File: src/rtl/btn_pkg.sv
// Shared types and helpers for the push-button conditioner.
package btn_pkg;

  typedef enum logic [1:0] {
    BTN_LOW,
    BTN_CHK_HIGH,
    BTN_HIGH,
    BTN_CHK_LOW
  } btn_state_e;

  function automatic int max_int(input int a, input int b);
    return (a > b) ? a : b;
  endfunction

endpackage

File: src/rtl/btn_debounce_ch.sv
// One button channel: synchroniser, debounce FSM, registered press/release pulses.
// Auto-repeat while held is built only when BTN_CONDITIONER_AUTOREPEAT_EN is defined.
module btn_debounce_ch
  import btn_pkg::*;
#(
  parameter int SYNC_STAGES     = 2,
  parameter int DEBOUNCE_CYCLES = 1_000_000,
  parameter int REPEAT_DELAY    = 25_000_000,
  parameter int REPEAT_PERIOD   = 5_000_000
) (
  input  logic clk_i,
  input  logic reset_i,
  input  logic btn_i,
  output logic level_o,
  output logic press_o,
  output logic release_o
);

  localparam int CNT_W = $clog2(DEBOUNCE_CYCLES + 1);
  localparam logic [CNT_W-1:0] CNT_LAST = CNT_W'(DEBOUNCE_CYCLES - 1);

  logic [SYNC_STAGES-1:0] sync_q, sync_d;
  btn_state_e             state_q, state_d;
  logic [CNT_W-1:0]       cnt_q, cnt_d;
  logic                   level_q, level_d;
  logic                   press_q, press_d;
  logic                   release_q, release_d;
  logic                   s;

`ifdef BTN_CONDITIONER_AUTOREPEAT_EN
  localparam int REP_W = $clog2(max_int(REPEAT_DELAY, REPEAT_PERIOD) + 1);
  localparam logic [REP_W-1:0] REP_DELAY_LAST  = REP_W'(REPEAT_DELAY - 1);
  localparam logic [REP_W-1:0] REP_PERIOD_LAST = REP_W'(REPEAT_PERIOD - 1);

  logic [REP_W-1:0] rep_cnt_q, rep_cnt_d;
  logic             rep_run_q, rep_run_d;
`endif

  // Oldest synchroniser stage is the only one the FSM may look at.
  assign sync_d = {sync_q[SYNC_STAGES-2:0], btn_i};
  assign s      = sync_q[SYNC_STAGES-1];

  always_comb begin
    // NOTE: every always_comb output gets a default first so no path can infer a latch.
    state_d   = state_q;
    cnt_d     = cnt_q;
    level_d   = level_q;
    press_d   = 1'b0;
    release_d = 1'b0;
`ifdef BTN_CONDITIONER_AUTOREPEAT_EN
    rep_cnt_d = '0;
    rep_run_d = 1'b0;
`endif

    unique case (state_q)
      BTN_LOW: begin
        if (s) begin
          state_d = BTN_CHK_HIGH;
          cnt_d   = '0;
        end
      end
      BTN_CHK_HIGH: begin
        if (!s) begin
          state_d = BTN_LOW;
        end else if (cnt_q == CNT_LAST) begin
          state_d = BTN_HIGH;
          level_d = 1'b1;
          press_d = 1'b1;
        end else begin
          cnt_d = cnt_q + 1'b1;
        end
      end
      BTN_HIGH: begin
        if (!s) begin
          state_d = BTN_CHK_LOW;
          cnt_d   = '0;
        end else begin
`ifdef BTN_CONDITIONER_AUTOREPEAT_EN
          // First repeat waits the long delay, later ones use the short period.
          if (rep_cnt_q == (rep_run_q ? REP_PERIOD_LAST : REP_DELAY_LAST)) begin
            press_d   = 1'b1;
            rep_cnt_d = '0;
            rep_run_d = 1'b1;
          end else begin
            rep_cnt_d = rep_cnt_q + 1'b1;
            rep_run_d = rep_run_q;
          end
`endif
        end
      end
      BTN_CHK_LOW: begin
        if (s) begin
          state_d = BTN_HIGH;
        end else if (cnt_q == CNT_LAST) begin
          state_d   = BTN_LOW;
          level_d   = 1'b0;
          release_d = 1'b1;
        end else begin
          cnt_d = cnt_q + 1'b1;
        end
      end
      default: state_d = BTN_LOW;
    endcase
  end

  always_ff @(posedge clk_i) begin
    // NOTE: sequential state uses non-blocking assignments so every flop sees pre-edge values.
    if (reset_i) begin
      sync_q    <= '0;
      state_q   <= BTN_LOW;
      cnt_q     <= '0;
      level_q   <= 1'b0;
      press_q   <= 1'b0;
      release_q <= 1'b0;
`ifdef BTN_CONDITIONER_AUTOREPEAT_EN
      rep_cnt_q <= '0;
      rep_run_q <= 1'b0;
`endif
    end else begin
      sync_q    <= sync_d;
      state_q   <= state_d;
      cnt_q     <= cnt_d;
      level_q   <= level_d;
      press_q   <= press_d;
      release_q <= release_d;
`ifdef BTN_CONDITIONER_AUTOREPEAT_EN
      rep_cnt_q <= rep_cnt_d;
      rep_run_q <= rep_run_d;
`endif
    end
  end

  assign level_o   = level_q;
  assign press_o   = press_q;
  assign release_o = release_q;

endmodule

File: src/rtl/btn_conditioner.sv
// Conditions NUM_BTN raw board buttons into clean levels and press/release pulses.
// Define BTN_CONDITIONER_AUTOREPEAT_EN to add auto-repeat press pulses while a button is held.
module btn_conditioner
  import btn_pkg::*;
#(
  parameter int NUM_BTN         = 3,
  parameter int SYNC_STAGES     = 2,
  parameter int DEBOUNCE_CYCLES = 1_000_000,
  parameter int REPEAT_DELAY    = 25_000_000,
  parameter int REPEAT_PERIOD   = 5_000_000
) (
  input  logic               clk_i,
  input  logic               reset_i,
  input  logic [NUM_BTN-1:0] btn_i,
  output logic [NUM_BTN-1:0] level_o,
  output logic [NUM_BTN-1:0] press_o,
  output logic [NUM_BTN-1:0] release_o
);

  for (genvar g = 0; g < NUM_BTN; g++) begin : g_ch
    btn_debounce_ch #(
      .SYNC_STAGES    (SYNC_STAGES),
      .DEBOUNCE_CYCLES(DEBOUNCE_CYCLES),
      .REPEAT_DELAY   (REPEAT_DELAY),
      .REPEAT_PERIOD  (REPEAT_PERIOD)
    ) u_ch (
      .clk_i    (clk_i),
      .reset_i  (reset_i),
      .btn_i    (btn_i[g]),
      .level_o  (level_o[g]),
      .press_o  (press_o[g]),
      .release_o(release_o[g])
    );
  end

endmodule

File: config.mk
export PLATFORM = ihp-sg13g2
export DESIGN_NAME = btn_conditioner
export DESIGN_NICKNAME = d
export VERILOG_FILES = /design/src/rtl/btn_pkg.sv /design/src/rtl/btn_debounce_ch.sv /design/src/rtl/btn_conditioner.sv
export SDC_FILE = /design/constraint.sdc
export NUM_CORES = 1
export LEC_CHECK = 0
export BUFFER_PORTS_ARGS = -buffer_cell sg13g2_buf_1
export CAP_MARGIN = 20
export CORE_MARGIN = 35
export CORE_UTILIZATION = 55
export DETAILED_ROUTE_END_ITERATION = 8
export PLACE_DENSITY = 0.74
export SLEW_MARGIN = 20
export SYNTH_ARGS = -nofsm -noshare
export SYNTH_HDL_FRONTEND = slang
export SYNTH_SLANG_ARGS = --single-unit
File: constraint.sdc
create_clock -name clk_i -period 1.2 [get_ports clk_i]
set_input_delay 0.24 -clock clk_i [delete_from_list [all_inputs] [get_ports clk_i]]
set_output_delay 0.24 -clock clk_i [all_outputs]
set_load 0.01 [all_outputs]
### Yosys cells after proc, flatten, opt, wreduce, memory -nomap -nowiden

Cells that the tools add are included.

* word-level logic and storage cells: 144
* flip-flop bits (word level): 81
* input port bits: 5

* eq/ne operators: 36
* bitwise operators: 9
* multiplexer cells: 57
* reduce and logical (&&, ||, !) cells: 21
* add/sub/neg operators: 3

Operators with widths (number)
* $mux 20: 15
* $pmux 20 s4: 3
* $add 20x1->20 const B: 3
* $eq 20x20->1 const B: 3
* $mux 2: 18
* $ne 2x1->1 const B: 12
* $pmux 2 s4: 3
* $reduce_and 4->1: 6
* $reduce_or 3->1: 6
* $mux 1: 15
* $reduce_and 5->1: 3
* $eq 2x2->1 const B: 6
* $ne 2x2->1 const B: 6
* $ne 3x1->1 const B: 3
* $ne 3x3->1 const B: 3
* $not 1->1: 9
* $eq 2x1->1 const B: 3
* $logic_not 2->1: 3
* $pmux 1 s2: 3
* $reduce_bool 2->1: 3

### Depth between registers and ports, before layout

* word-level depth: 4
* mapped depth: 8

### By module

Synthesis repeated with hierarchy kept, for this count alone.

* cell total of the unflattened synthesis: 542
* area, all modules: 8573.0 um^2

Modules (own cells, without submodules)
* btn_debounce_ch (g_ch[1].u_ch ...): seq. area each 1322.7 um^2, cells each 188, area an instance 2921.2 um^2, times used 2
* btn_debounce_ch (g_ch[0].u_ch): seq. area each 1322.7 um^2, cells each 166, area an instance 2730.7 um^2, times used 1

### Least setup slack after synthesis

Ideal clock, no wire load.

* path type: register to register
* from: register g_ch[0].u_ch.cnt_q[0]
* to: register g_ch[0].u_ch.state_q[1]
* arrival time: 1.050 ns
* buffers on the path: 3
* path slack: 0.033 ns
* stages on the path, launching flop included: 9
* setup time: 0.117 ns
* cell sequence: dfrbpq_1 > nand3_1 > buf_8 > or4_1 > buf_2 > or2_1 > buf_2 > a21o_1 > and2_1

* word-level cells in the longest chain between the ends: 3

Ends and longest elaborated chain
* from (decl): line btn_debounce_ch.sv:24 `logic [CNT_W-1:0] cnt_q, cnt_d;`
* from (signal assigned): line btn_debounce_ch.sv:122 `cnt_q <= cnt_d;`
* $eq 20x20->1 (*): line btn_debounce_ch.sv:65, btn_debounce_ch.sv:94
* $ne 3x1->1 (no line) or $ne 3x3->1 (tied branches)
* $reduce_and 4->1 (no line) (*)
* to (signal assigned): line btn_debounce_ch.sv:121 `state_q <= state_d;`
* to (decl): line btn_debounce_ch.sv:23 `btn_state_e state_q, state_d;`

Mark *: on every way between the ends. The rest lies on a longest branch, timed or not.
A chain may end at the register's enable or synchronous reset.

### Final worst setup path

* from: register g_ch[1].u_ch.cnt_q[8]
* to: register g_ch[1].u_ch.cnt_q[19]

* word-level cells in the longest chain between the ends: 4

Ends and longest elaborated chain
* from (decl): line btn_debounce_ch.sv:24
* from (signal assigned): line btn_debounce_ch.sv:122
* $add 20x1->20 or $eq 20x20->1 (tied branches)
* $mux 20 (*): line btn_debounce_ch.sv:65, btn_debounce_ch.sv:94
* $mux 20 (on tied branches): line btn_debounce_ch.sv:92, btn_debounce_ch.sv:63
* $pmux 20 s4 (*): line btn_debounce_ch.sv:55 `unique case (state_q)`

Mark *: on every way between the ends. The rest lies on a longest branch, timed or not. The select of a mux whose other input is x is not followed.

==> reports/results.txt <==
The first global-routing pass estimated 20000 um of wire. Setup slack of the critical path after layout: -0.00336 ns. At the end of routability-driven placement, the weighted congestion stood at 0.480. The internal portion of the total power is 4.76 mW. The run gives 1 as the max-fanout violation count. The HPWL after detailed placement is 9200 um. The power density of the placed cells was 589 mW/mm^2; the flip-flop and latch count after synthesis was 81. The type of destination of the critical path is a flip-flop. Counting every sink on the clock net gives 81.

In this run the deepest clock path goes through 2 buffers. Layout cell share with drive strength beyond 1: 11.2%. In this run the count of I/O pins placed on the die edge is 14. For the net switching component of the power, the log shows 0.841 mW. The worst clock skew is 0.00694 ns, and the number of CTS-inserted buffers is 17. The cell area that synthesis handed to floorplanning was 0.00781 mm^2. The critical path in this run is classified as reg2reg.

The global-route Metal2 utilization was 12.2%. TritonCTS built the clock tree. In this run the core area contains 30 standard-cell rows. The tools report the maximum vdd ir drop as 0.00996 V. The run gives 0 as the hold violation total from the final report.

For this run, the total global-route usage over all layers was measured as 4.62%. The library cell used as clock root buffer is buf_4. For this configuration, the core starts out at a cell density of 57.9%.

The height of the die was 189 um. Across the run, the number of max-cap violations was 0. The share of total power in combinational logic is 2.4%. The relative contribution of sequential cells to total power came out at 65.8%. For the pin with the worst max-slew slack, the measured transition is 0.265 ns. A synthesized cell averages 16.5 um^2. For the number of max-slew violations in the final report, the log shows 0. The critical path goes through and4_1 > nand4_1 > buf_2 > nor4_1 > xnor2_1 > nor2_1. Global routing used 6.71% of the available Metal3 tracks. The required time reported for the critical path endpoint is 1.42 ns. The gate count after technology mapping was 474; the count of antenna-violating nets left after detailed routing was 0. Dividing the detail-routed wire length by the instance count gives 19.8 um. The worst hold-check path type is in2reg.

The count of warnings emitted by yosys is 1, and the portion of total power attributed to the clock network is 31.8%. Number of H-tree levels: 4. In the synthesized netlist the dominant register cell turns out to be dfrbpq_1. The data arrival at the endpoint of the critical path is 1.42 ns. Slowest cell on the critical path: dfrbpq_1.

The kind of start point of the critical path is a flip-flop. Setup slack on the worst reg-to-reg path comes out at -0.003 ns. The horizontal die dimension is 189 um. The growth of design area from synthesis to finish came out at 21.6%.

The worst path buffer plus inverter count works out to 1. The share of the synthesized area in the top cell type was 50.8%. The worst path uses 100% of the clock period. In this run switching power makes up 15.0% of total power. The count of cells in the finished layout, fillers not included, comes to 651. The number of iterations in the first detailed-routing pass is 4. Summed over all layers, the global routing overflow is 0. For this run, the top clock speed supported by timing is 831 MHz. Setup repair after global routing could not meet its margin everywhere. After clock tree synthesis, the clock-pin slew on the worst setup and hold paths is 0.03 ns. For the tightest slew margin relative to the limit, the log shows 89.4%. Library cell with the largest summed area after synthesis: dfrbpq_1.

In the post-synthesis netlist, the biggest area contributors are dfrbpq_1, nor2_1, xnor2_1, o21ai_1, a21oi_1. The run gives 3379 as the via count of the first global-routing pass. Total number of vias: 3620.

The initial antenna violation count was 0; the number of tap cells added at floorplan was 0. The maximum fanout count along the critical path was 6; the final wirelength was 12900 um. The synthesized netlist contains 31 unique library cells. For this design the static power due to leakage is 293 nW. The first routing iteration left 142 violations.

Category of cells accounting for the largest share of critical-path delay: simple AND/OR/NAND/NOR gates. Most crowded layer after global routing: Metal2. In this design, the stage delay of the slowest critical-path cell is 0.24 ns. At the later pin of the worst-skew pair, clock insertion delay measures 0.34 ns.

The run gives 1 as the number of setup violations in the final report. The floorplan step defined a core boundary enclosing 0.0135 mm^2. The run gives 0 as the residual DRC count.

The run finished, with violations left. 0 antenna diodes ended up in the layout. After layout, the minimum clock period comes to 1.20 ns. The tools report the maximum number of pins on one net before global-route repair as 17.

The die covers 0.0358 mm^2. Buffers placed on the I/O ports in this run total 13. The standard cell area after detailed placement is 0.00855 mm^2, and the sequential cell area fraction in the yosys report is 50.8%. The post-detailed-route via-to-cell ratio works out to 5.56.

The net count reported at finish was 643; the global-route track usage on Metal4 was 0.156%. Counting tap cells, the placed design contains a total of 583 instances. The final reports fail on max-fanout violations, negative setup slack.

The tools report the final non-filler cell area as 0.00950 mm^2.
==> per-layer routing <==
layer,routed length [um],part of all wire (%)
Metal5,0,0
Metal3,5080,39
Metal4,625,4.8
Metal2,7190,56
==> flip-flops by register name (all words and copies together) (netlist names) <==
signal and flops:
g_ch.u_ch.state_q 6, g_ch.u_ch.release_o 3, g_ch.u_ch.level_o 3, g_ch.u_ch.cnt_q 60
g_ch.u_ch.sync_q 6, g_ch.u_ch.press_o 3
==> path summary, 6_finish.rpt <==
path                          start                     end  cells past startpoint
max           g_ch[1].u_ch.cnt_q[8]  g_ch[1].u_ch.cnt_q[19]                      6
min                        btn_i[1]  g_ch[1].u_ch.sync_q[0]                      2
max reg2reg   g_ch[1].u_ch.cnt_q[8]  g_ch[1].u_ch.cnt_q[19]                      6
min reg2reg  g_ch[0].u_ch.sync_q[0]  g_ch[0].u_ch.sync_q[1]                      1
==> cell families after synthesis <==
kind of cell    Yosys count  synth area share, %
simple gates            221                 26.7
buf+inv                  66                 6.57
xor+xnor                 41                 7.62
compound gates           58                 6.78
mux                       6                 1.39
flops                    81                 50.8
other cells               1               0.0929
==> cells in the final DEF (no fill, tap or decap), types with 3 or more instances in the layout <==
cell      instances
and2_1            9
buf_4             7
mux2_1            6
nor2_1           53
and4_1            4
nand3_1          17
xor2_1           16
nor3_1           14
or3_1             7
nor2b_1          12
nor3_2            9
nand4_1          21
or2_1             3
xnor2_1          25
nor4_2           10
buf_8            18
nand2b_1          7
dfrbpq_2          9
nor4_1            6
buf_2            11
buf_1            88
dfrbpq_1         72
inv_1            39
a21oi_1          26
nand2_1          31
and3_1            3
nor2_2            5
o21ai_1          30
tiehi            81
or4_1             6
==> power by group through the flow <==
stage	Sequential [mW]	Clock, mW	Combinational [mW]
floorplan	3.72	0	0.0926
CTS	3.68	1.82	0.130
detailed placement	3.72	0	0.128
global placement	3.72	0	0.125
finish	3.68	1.78	0.135
global route	3.68	1.93	0.155
==> repair_timing <==
item                                    4_1_cts  5_1_grt
gates resized for setup                       7       31
pin swaps                                    12       35
hold buffers                                  0        0
endpoints found under the setup margin       13       58
setup buffers                                11       25
==> stage by stage <==
step | TNS [ns] | util (%) | power (mW) | hold slack (ns) | setup slack, ns
6_report | -0.00336 | 70.3 | 5.60 | 0.0537 | -0.00336
5_1_grt | -1.72 | 70.3 | 5.76 | 0.0239 | -0.127
4_1_cts | 0 | 67.7 | 5.63 | 0.0376 | 0.00108
3_5_place_dp | -0.115 | 63.4 | 3.85 | 0.249 | -0.0242
3_3_place_gp | 0 | 63.4 | 3.85 | 0.248 | 0.0331
2_1_floorplan | 0 | - | 3.81 | 0.246 | 0.0327
==> cell usage after synthesis (6+ instances only) <==
library cell,number
dfrbpq_1,81
nor2_1,57
nand2_1,32
o21ai_1,30
a21oi_1,27
buf_1,27
xnor2_1,25
inv_1,24
nand4_1,21
nor3_1,20
nand3_1,17
xor2_1,16
nor2b_1,12
nor4_1,11
and2_1,9
buf_2,9
nand2b_1,7
or3_1,7
mux2_1,6
or4_1,6
==> final cells by class <==
cell class	instances	area, um^2
sequential	81	3980
timing repair buffer	107	873
inverter	24	131
multi-input combinational	326	3450
fill	645	4000
clock buffer	17	392
clock inverter	15	81.6
tie	81	588
(Power assumes the default switching activity.)
